[config.mk]
export PLATFORM = asap7
export DESIGN_NAME = sar_result_fifo
export DESIGN_NICKNAME = d
export VERILOG_FILES = /design/src/rtl/sar_result_fifo.sv
export SDC_FILE = /design/constraint.sdc
export NUM_CORES = 1
export LEC_CHECK = 0
export BUFFER_PORTS_ARGS = -buffer_cell BUFx2_ASAP7_75t_R
export CORE_ASPECT_RATIO = 0.5
export CORE_MARGIN = 0.75
export CORE_UTILIZATION = 50
export CORNER = BC
export DETAILED_ROUTE_END_ITERATION = 7
export PLACE_DENSITY = 0.68
export SETUP_SLACK_MARGIN = 2.0
export SLEW_MARGIN = 20
export SYNTH_ARGS = -nofsm -noshare
export SYNTH_HDL_FRONTEND = slang
export SYNTH_SLANG_ARGS = --single-unit
export TNS_END_PERCENT = 50
[constraint.sdc]
# times in ps, capacitances in fF
create_clock -name clk -period 250 [get_ports clk]
set_input_delay 12.5 -clock clk [delete_from_list [all_inputs] [get_ports clk]]
set_output_delay 12.5 -clock clk [all_outputs]
set_load 10 [all_outputs]
[src/rtl/sar_result_fifo.sv]
// SAR result capture: shadows the comparator handshake and queues each
// finished 8-bit code in a first-word-fall-through FIFO with overflow status.
module sar_result_fifo #(
    parameter int DEPTH = 4,
    parameter int CW    = 16
) (
    input  logic                   clk,
    input  logic                   rst,
    input  logic                   En,
    input  logic                   Op,
    input  logic                   Om,
    input  logic [7:0]             D,
    output logic [7:0]             out_data,
    output logic                   out_valid,
    input  logic                   out_ready,
    output logic [$clog2(DEPTH):0] fifo_level,
    output logic                   overflow,
    input  logic                   clr_ovf,
    output logic [CW-1:0]          conv_count
);

    localparam int AW = $clog2(DEPTH);
    localparam int LW = AW + 1;

    logic [3:0]    r_dec_cnt;
    logic          r_cap_done;
    logic [7:0]    r_mem [DEPTH];
    logic [AW-1:0] r_wr_ptr;
    logic [AW-1:0] r_rd_ptr;
    logic [LW-1:0] r_level;
    logic          r_overflow;
    logic [CW-1:0] r_conv_count;

    logic w_push;
    logic w_pop;
    logic w_full;
    logic w_wr;
    logic w_drop;
    logic w_valid;

    assign w_push  = En && (r_dec_cnt == 4'd8) && !r_cap_done;
    assign w_valid = (r_level != '0);
    assign w_pop   = w_valid && out_ready;
    assign w_full  = (r_level == LW'(DEPTH));
    // A pop on the same edge frees the slot the full-FIFO push needs
    assign w_wr    = w_push && (!w_full || w_pop);
    assign w_drop  = w_push && w_full && !w_pop;

    always_ff @(posedge clk or negedge rst) begin
        if (!rst) begin
            r_dec_cnt  <= '0;
            r_cap_done <= 1'b0;
        end else if (!En) begin
            r_dec_cnt  <= '0;
            r_cap_done <= 1'b0;
        end else begin
            if ((Op || Om) && (r_dec_cnt != 4'd8))
                r_dec_cnt <= r_dec_cnt + 4'd1;
            if (w_push)
                r_cap_done <= 1'b1;
        end
    end

    always_ff @(posedge clk or negedge rst) begin
        if (!rst) begin
            for (int i = 0; i < DEPTH; i++)
                r_mem[i] <= '0;
            r_wr_ptr <= '0;
            r_rd_ptr <= '0;
            r_level  <= '0;
        end else begin
            if (w_wr) begin
                r_mem[r_wr_ptr] <= D;
                r_wr_ptr        <= r_wr_ptr + AW'(1);
            end
            if (w_pop)
                r_rd_ptr <= r_rd_ptr + AW'(1);
            case ({w_wr, w_pop})
                2'b10:   r_level <= r_level + LW'(1);
                2'b01:   r_level <= r_level - LW'(1);
                default: r_level <= r_level;
            endcase
        end
    end

    always_ff @(posedge clk or negedge rst) begin
        if (!rst) begin
            r_overflow   <= 1'b0;
            r_conv_count <= '0;
        end else begin
            if (w_drop)
                r_overflow <= 1'b1;
            else if (clr_ovf)
                r_overflow <= 1'b0;
            if (w_push)
                r_conv_count <= r_conv_count + CW'(1);
        end
    end

    assign out_valid  = w_valid;
    assign out_data   = w_valid ? r_mem[r_rd_ptr] : 8'h00;
    assign fifo_level = r_level;
    assign overflow   = r_overflow;
    assign conv_count = r_conv_count;

endmodule

==> results.cfg, run 1 <==
[status]
status = finished clean

[floorplanning]
core_um2 = 94.0
initial_core_util = 0.520
dieArea_um2 = 131
die_h_um = 8.49
rows = 25
num_io_pins = 44
die_w_um = 15.5

[timing]
slew_violations = 0
fin_crit_sh = 0.930
fmax_ghz = 4.30
rsz0062_at_grt = no
setup_viol = 0
min_period_ps = 232
tightestPinTransition_ps = 94.4
hold_viol = 0
clock_skew_ps = 2.80
tns_ps = 0
slew_headroom = 0.705

[detailed_routing]
drt_wl_total_um = 984
drc_errors = 0
wl_per_cell_um = 1.91
ant_nets = 0
wl_m4_um = 104
via_per_inst = 7.07
drt_pre_antenna_iters = 4
dr_wl_m3_um = 479
wl_m2_um = 376
dr.first_iter.drc_count = 48
vias = 3647

[yosys]
synth_warnings = 1
ys_ff_latch = 61
yosysSeqAreaShare = 0.473
yosysTopAreaCell = DFFASRHQNx1
yosysTopAreaCellShare = 0.473
netlist_instances = 341
synthTopCellsByArea = DFFASRHQNx1, OR4x1, OA21x2, INVx1, XNOR2x2
syn-cell-area_um2 = 48.9
yosysUniqueCellTypes = 29
syn_avg_cell_area_um2 = 0.143

[finish]
multi_input_area_um2 = 21.5
nets = 476
drive_gt1_frac = 0.339
fill_cells = 536
syn2layout_area_growth_pct = 19.9
fin_area_um2 = 58.6
diodes = 0
mostFrequentLayoutCells = BUFx2, INVx1, DFFASRHQNx1, TIEHIx1, OR4x1
mostFrequentLayoutCell = BUFx2
ff_latch_area_um2 = 23.1

[worst_setup_path]
timing.rr.end = r_mem[22]$_DFFE_PN0P_
end_kind = primary output
startpoint_type = register
cp_max_fo = 10
reg2regPathDepth = 5
worstPathArrival_ps = 220
rrSetupSlack_ps = 29
critPathRequiredTime_ps = 238
path_class = reg -> out
rr_startpoint = r_dec_cnt[0]$_DFFE_PN0P_

[power_and_ir_drop]
leakage_uw = 0.0306
power_uw = 972
ir_drop_v = 0.00499
powerDensity_mw_per_mm2 = 16600

[place]
io_buffers = 43
hpwl_um = 683
place.gp.congestion = 0.513
dpl_cell_area_um2 = 55.1

[global_route]
grt_overflow_total = 0
track_usage = 0.0973
grt_max_degree = 34
grt_pass1_vias = 3364
grt_pass1_wl_um = 1590

[clock_network]
clk_pin_slew_ps = 15
postCtsSetupBuffers = 0
cts_buffers = 9
h-tree-depth = 3
root_buffer = BUFx4
cts_tree = done
cts_resized = 0
clk_path_buf_depth = 2
clk-insertion-delay-late_ps = 46
cts_sinks = 61

[run]
max_cap_violations = 0

[min_path]
hp-class = in -> async
-- critical path, cell delays in order, from the launching register on --
cell and delay, ps:
DFFASRHQNx1 64, INVx1 28, OA211x2 38, OA21x2 17, BUFx2 25
-- sequential cells by signal (all words and copies together), names as in the netlist --
signal / cells
conv_count: 16
fifo_level: 3
r_wr_ptr: 2
r_dec_cnt: 4
overflow: 1
r_mem: 32
r_cap_done: 1
r_rd_ptr: 2
-- where the power goes --
part	leakage (µW)	internal, µW	total [µW]	switching [µW]
registers	0.00646	264	288	24.0
logic	0.0223	136	338	202
clock network	0.00178	209	346	137
total	0.0306	609	972	363
-- how the worst max path moves through the flow --
stage,from,endpoint,slack (ps)
floorplan,fifo_level[2]$_DFFE_PN0P_,r_mem[10]$_DFFE_PN0P_,58
global placement,r_dec_cnt[1]$_DFFE_PN0P_,r_mem[22]$_DFFE_PN0P_,41
detailed placement,r_dec_cnt[0]$_DFFE_PN0P_,r_mem[22]$_DFFE_PN0P_,38
CTS,r_rd_ptr[1]$_DFFE_PN0P_,out_data[3],18
global route,r_rd_ptr[1]$_DFFE_PN0P_,out_data[3],9
finish,r_rd_ptr[1]$_DFFE_PN0P_,out_data[3],18
-- area by class of cell --
class | count | area share
Inverter | 62 | 0.0465
Multi-Input combinational cell | 199 | 0.367
Tap cell | 50 | 0.0249
Tie cell | 61 | 0.0455
Timing Repair Buffer | 67 | 0.0856
Sequential cell | 61 | 0.395
Clock inverter | 1 | 0.00149
Clock buffer | 15 | 0.0348
-- logic make-up after synthesis --
logic type	after synthesis	share of synthesized area
other cells	1	0.000895
compound gates	67	0.147
buf+inv	80	0.0868
xor+xnor	20	0.0674
flops	61	0.473
simple gates	112	0.225
-- timing repair --
action | in CTS | in global routing
endpoints found under the hold margin | 47 | 0
endpoints found under the setup margin | 0 | 0
hold buffers | 19 | 0
-- metrics by stage --
| stage | worst slack (ps) | hold WS, ps | util | cells |
|---|---|---|---|---|
| 4_1_cts | 18.1 | 1.90 | 0.623 | 516 |
| 3_3_place_gp | 41.2 | 19.5 | 0.586 | 481 |
| 2_1_floorplan | 57.6 | -4.40 | - | 401 |
| 3_5_place_dp | 38.2 | 19.2 | 0.586 | 481 |
| 5_1_grt | 8.88 | 0.665 | 0.623 | 516 |
| 6_report | 17.5 | 0.0676 | 0.623 | 516 |
-- cells in the mapped netlist, drive strengths merged --
| cell type | n |
|---|---|
| XNOR2 | 20 |
| OA21 | 34 |
| AOI221 | 1 |
| OA211 | 17 |
| OR4 | 36 |
| OR3 | 9 |
| OAI22 | 1 |
| AO32 | 1 |
| DFFASRHQN | 61 |
| AOI21 | 1 |
| AND5 | 2 |
| AND2 | 4 |
| AO21 | 9 |
| AND3 | 7 |
| OR5 | 5 |
| OR2 | 3 |
| AND4 | 17 |
| INV | 62 |
| TIEHI | 1 |
| OAI21 | 3 |
| NOR2 | 6 |
| BUF | 18 |
| NAND2 | 23 |
-- routing by layer --
metal / GRT usage / share of wire
M2: 0.214 / 0.38
M7: 0 / 0
M6: 0 / 0
M3: 0.198 / 0.49
M4: 0.0386 / 0.11
M5: 0.0234 / 0.024
(Power assumes the default switching activity.)
==> run 2: changes to the inputs <==
Settings changed: PLACE_DENSITY 0.68 to 0.7.
Clock period 250 ps to 200 ps, I/O delays scaled along.
==> run 2 against run 1 <==
- the run now ends with negative setup slack unresolved
- die area did not move
- sequential share of layout area fell by 1.9 points
- global-route usage rose by 0.57 points
- combinational power rose by 62%
- final area rose by 5.1%
==> results.cfg, run 2 (synthesis results as in run 1) <==
[finish]
drive_gt1_frac = 0.374
diodes = 0
ff_latch_area_um2 = 23.1
mostFrequentLayoutCells = BUFx2, INVx1, DFFASRHQNx1, TIEHIx1, OR4x1
fin_area_um2 = 61.6
nets = 502
largest_register_ffs = 32
mostFrequentLayoutCell = BUFx2
fill_cells = 507
regMostFlops = r_mem
multi_input_area_um2 = 21.5
syn2layout_area_growth_pct = 26.0

[clock_network]
root_buffer = BUFx4
clk_path_buf_depth = 2
clk_pin_slew_ps = 16
h-tree-depth = 3
cts_sinks = 61
clk-insertion-delay-late_ps = 46
cts_buffers = 9
cts_tree = done

[min_path]
hp-class = in -> reg

[floorplanning]
initial_core_util = 0.520
die_w_um = 15.5
core_um2 = 94.0
die_h_um = 8.49
rows = 25
dieArea_um2 = 131
num_io_pins = 44

[global_route]
track_usage = 0.103
grt_overflow_total = 0
grt_pass1_vias = 3658
grt_max_degree = 29
grt_pass1_wl_um = 1700

[timing]
tightestPinTransition_ps = 96.8
setup_viol = 4
slew_violations = 0
min_period_ps = 201
clock_skew_ps = 2.84
worst_slack_ps = -0.831
fin_crit_sh = 1.00
rsz0062_at_grt = yes
fmax_ghz = 4.98
slew_headroom = 0.698
hold_viol = 0

[detailed_routing]
wl_m2_um = 370
ant_nets = 0
vias = 3790
wl_per_cell_um = 1.92
wl_m4_um = 105
via_per_inst = 6.99
drc_errors = 0
drt_wl_total_um = 1040
dr_wl_m3_um = 535
dr.first_iter.drc_count = 112
drt_pre_antenna_iters = 3

[worst_setup_path]
path_class = reg -> out
end_kind = primary output
cp_max_fo = 4
worstPathArrival_ps = 191
startpoint_type = register
critPathRequiredTime_ps = 190
rrSetupSlack_ps = 7

[power_and_ir_drop]
leakage_uw = 0.0342
power_uw = 1270
ir_drop_v = 0.00580
powerDensity_mw_per_mm2 = 20600

[place]
hpwl_um = 709
place.gp.congestion = 0.554
dpl_cell_area_um2 = 56.4
io_buffers = 43

[status]
violations = negative setup slack
status = complete, but fails checks

[run]
max_cap_violations = 0
run 2: cell types whose count changed in the layout (fill, tap and decap cells not counted):
cell	previous run	this run
BUFx12f	0	2
BUFx12	3	0
BUFx3	4	19
BUFx8	2	4
INVx4	1	0
BUFx6f	1	12
run 2: power breakdown:
group	leakage [µW]	internal, µW	switching [µW]	total [µW]
Combinational	0.0263	253	294	547
Sequential	0.00646	330	17.0	347
Clock	0.00142	215	160	375
run 2: path summary, 6_finish.rpt:
kind,startpoint,end,cells after the start
max in group asynchronous,rst,r_mem[25]$_DFFE_PN0P_,5
worst max-delay path,r_rd_ptr[0]$_DFFE_PN0P_,out_data[2],6
min in group asynchronous,rst,r_mem[1]$_DFFE_PN0P_,5
worst min register to register,conv_count[14]$_DFFE_PN0P_,conv_count[14]$_DFFE_PN0P_,2
worst min-delay path,D[0],r_mem[24]$_DFFE_PN0P_,4
worst max register to register,r_dec_cnt[2]$_DFFE_PN0P_,conv_count[7]$_DFFE_PN0P_,5
run 2: per-stage QoR:
step           hold slack (ps)  std cells   util  TNS (ps)  setup slack [ps]
5_1_grt                  0.435        542  0.655     -49.7             -6.88
2_1_floorplan            -6.90        401      -         0              7.62
3_3_place_gp              16.6        495  0.599         0              10.3
6_report                  2.46        542  0.655     -1.94            -0.831
3_5_place_dp              16.7        495  0.599         0              6.66
4_1_cts                 0.0481        537  0.650     -9.60             -1.93
run 2: timing repair:
item,CTS,global route
hold buffers,21,4
hold endpoints to repair,60,4
cloned,3,0
setup buffers,2,1
setup endpoints to repair,8,18
gates resized for setup,32,1
pin swaps,1,3
run 2: final cells by class:
class,count,share of cell area
clock buffers,16,0.0298
repair buffers,93,0.135
inverters,62,0.0443
well taps,50,0.0237
flip-flops and latches,61,0.375
multi-input cells,199,0.349
tie cells,61,0.0433
run 2: per-layer routing:
layer	part of all wire	vias to the layer above	track usage
M7	0	-	0
M6	0	0	0
M5	0.028	0	0.0284
M4	0.10	39	0.0374
M3	0.51	274	0.223
M2	0.36	2080	0.212
M1	-	1397	-
run 2: worst max-delay path, stage by stage (launching register included):
cell,delay [ps]
DFFASRHQNx1,43
BUFx6f,18
BUFx6f,15
NAND2x1,6
OA211x2,26
OA21x2,18
BUFx6f,16
==> run 3: changes to the inputs <==
Settings changed: CORE_ASPECT_RATIO 0.5 to default, PLACE_DENSITY 0.7 to 0.68.
Clock period 200 ps to 188 ps, I/O delays scaled along.
==> run 3 against run 2 <==
- the run still ends with negative setup slack unresolved
- via count fell by 0.77%
- clock skew increased by 1.9 ps
- flip-flop and latch count unchanged
- global-route usage shrank 0.56 points
- clock power hardly changed
- sequential power increased by 5%
- routed wire length shrank 7.6%
- critical endpoint unchanged
- die area shrank 1.4%
- first-iteration DRC count up 26%
- utilization is 0.31 points higher
- final area grew 2.6%
- worst hold slack gained 1.3 ps
==> results.cfg, run 3 (synthesis results as in run 1) <==
[power_and_ir_drop]
ir_drop_v = 0.00895
leakage_uw = 0.0352
power_uw = 1330
powerDensity_mw_per_mm2 = 21100

[worst_setup_path]
end_kind = primary output
timing.rr.end = conv_count[3]$_DFFE_PN0P_
worstPathArrival_ps = 193
cp_max_fo = 5
path_cells = BUFx6f > BUFx12f > NAND2x1 > OA211x2 > OA21x2 > BUFx6f
slowest_delay_ps = 45
rrSetupSlack_ps = 4
rr_startpoint = r_cap_done$_DFFE_PN0P_
startpoint_type = register
critPathMostFrequentCell = BUFx6f
reg2regPathDepth = 5
path_class = reg -> out
critPathRequiredTime_ps = 179
critPathSlowestCell = DFFASRHQNx1

[finish]
mostFrequentLayoutCells = BUFx2, INVx1, DFFASRHQNx1, TIEHIx1, OR4x1
multi_input_area_um2 = 21.7
ff_latch_area_um2 = 23.1
fill_cells = 511
regMostFlops = r_mem
mostFrequentLayoutCell = BUFx2
final_util = 0.658
syn2layout_area_growth_pct = 29.3
drive_gt1_frac = 0.398
nets = 512
diodes = 0
largest_register_ffs = 32

[place]
place.gp.congestion = 0.559
hpwl_um = 668
io_buffers = 43

[floorplanning]
dieArea_um2 = 130
num_io_pins = 44
initial_core_util = 0.509
die_h_um = 11.4
die_w_um = 11.4
rows = 36
core_um2 = 96.1

[run]
max_cap_violations = 0

[timing]
fmax_ghz = 4.94
slew_violations = 0
fin_crit_sh = 1.08
clock_skew_ps = 4.70
rsz0062_at_grt = yes
hold_slack_ps = 3.80
hold_viol = 0
tightestPinTransition_ps = 73.2
worst_slack_ps = -14.5
setup_viol = 8
slew_headroom = 0.771
min_period_ps = 202

[global_route]
grt_pass1_wl_um = 1590
grt_max_degree = 25
grt_overflow_total = 0
grt_pass1_vias = 3462
track_usage = 0.0974

[clock_network]
clk_path_buf_depth = 2
clk_pin_slew_ps = 23
cts_sinks = 61
h-tree-depth = 3
cts_tree = done
clk-insertion-delay-late_ps = 45
root_buffer = BUFx2
cts_buffers = 9

[min_path]
hold_start = Op
min_path_cells = 4
hp-class = in -> reg
whs_endpoint = r_dec_cnt[0]$_DFFE_PN0P_

[detailed_routing]
wl_per_cell_um = 1.67
ant_nets = 0
drc_errors = 0
drt_pre_antenna_iters = 4
drt_wl_total_um = 961
dr.first_iter.drc_count = 141
via_per_inst = 6.55
vias = 3761

[status]
violations = negative setup slack
status = complete, but fails checks
[run 3: cell count changes in the layout (fill, tap and decap cells not counted), sizes merged]
cell / delta
BUF: +8
INV: +2
[run 3: cell type report]
| cell class | instances | share of cell area |
|---|---|---|
| clock buffers | 14 | 0.0244 |
| well taps | 72 | 0.0332 |
| tie cells | 61 | 0.0422 |
| flip-flops and latches | 61 | 0.366 |
| multi-input cells | 199 | 0.343 |
| repair buffers | 103 | 0.146 |
| clock inverters | 2 | 0.00231 |
| inverters | 62 | 0.0434 |
[run 3: worst max-delay path by stage]
stage / start / endpoint / slack [ps] / cells past startpoint
final: r_rd_ptr[0]$_DFFE_PN0P_ / out_data[2] / -14 / 6
after global routing: r_rd_ptr[0]$_DFFE_PN0P_ / out_data[6] / -22 / 6
after CTS: r_rd_ptr[0]$_DFFE_PN0P_ / out_data[6] / -15 / 6
after detailed placement: r_dec_cnt[1]$_DFFE_PN0P_ / conv_count[3]$_DFFE_PN0P_ / 6 / 5
after global placement: r_dec_cnt[1]$_DFFE_PN0P_ / conv_count[3]$_DFFE_PN0P_ / 8 / 5
after floorplan: conv_count[9]$_DFFE_PN0P_ / conv_count[12]$_DFFE_PN0P_ / 1 / 4
[run 3: through the flow]
| step | worst slack (ps) | TNS, ps | cells | instance area, µm² |
|---|---|---|---|---|
| 6_report | -14.5 | -112 | 574 | 63.2 |
| 3_5_place_dp | 6.45 | 0 | 524 | 57.7 |
| 4_1_cts | -14.7 | -112 | 573 | 62.9 |
| 3_3_place_gp | 7.64 | 0 | 524 | 57.7 |
| 2_1_floorplan | 1.22 | 0 | 401 | 51.5 |
| 5_1_grt | -22.1 | -166 | 574 | 63.2 |
[run 3: critical path, delay by kind of cell, from the launching register on]
| kind | cells | cell delay (ps) |
|---|---|---|
| buffers and inverters | 3 | 47 |
| flip-flops | 1 | 45 |
| AO/OA/AOI/OAI | 2 | 45 |
| AND/OR/NAND/NOR | 1 | 7 |
[run 3: per-layer routing]
layer / vias up / global-route usage / wire, µm / part of all wire
M2: 2062 / 0.230 / 363 / 0.38
M3: 243 / 0.196 / 484 / 0.50
M4: 37 / 0.0275 / 93 / 0.097
M6: 0 / 0 / 0 / 0
M5: 0 / 0.0235 / 20 / 0.021
M1: 1419 / - / - / -
M7: - / 0 / 0 / 0
[run 3: what timing repair did]
action / 4_1_cts / 5_1_grt
pin swaps: 1 / 4
setup endpoints to repair: 9 / 36
hold buffers: 29 / 0
gates resized for setup: 34 / 6
hold endpoints to repair: 62 / 0
setup buffers: 1 / 1
gates cloned: 3 / 0
[run 3: power breakdown]
part           leakage (µW)  total, µW  internal (µW)  switching, µW
combinational        0.0275        597            281            316
sequential          0.00646        364            349           14.7
clock               0.00129        373            194            179
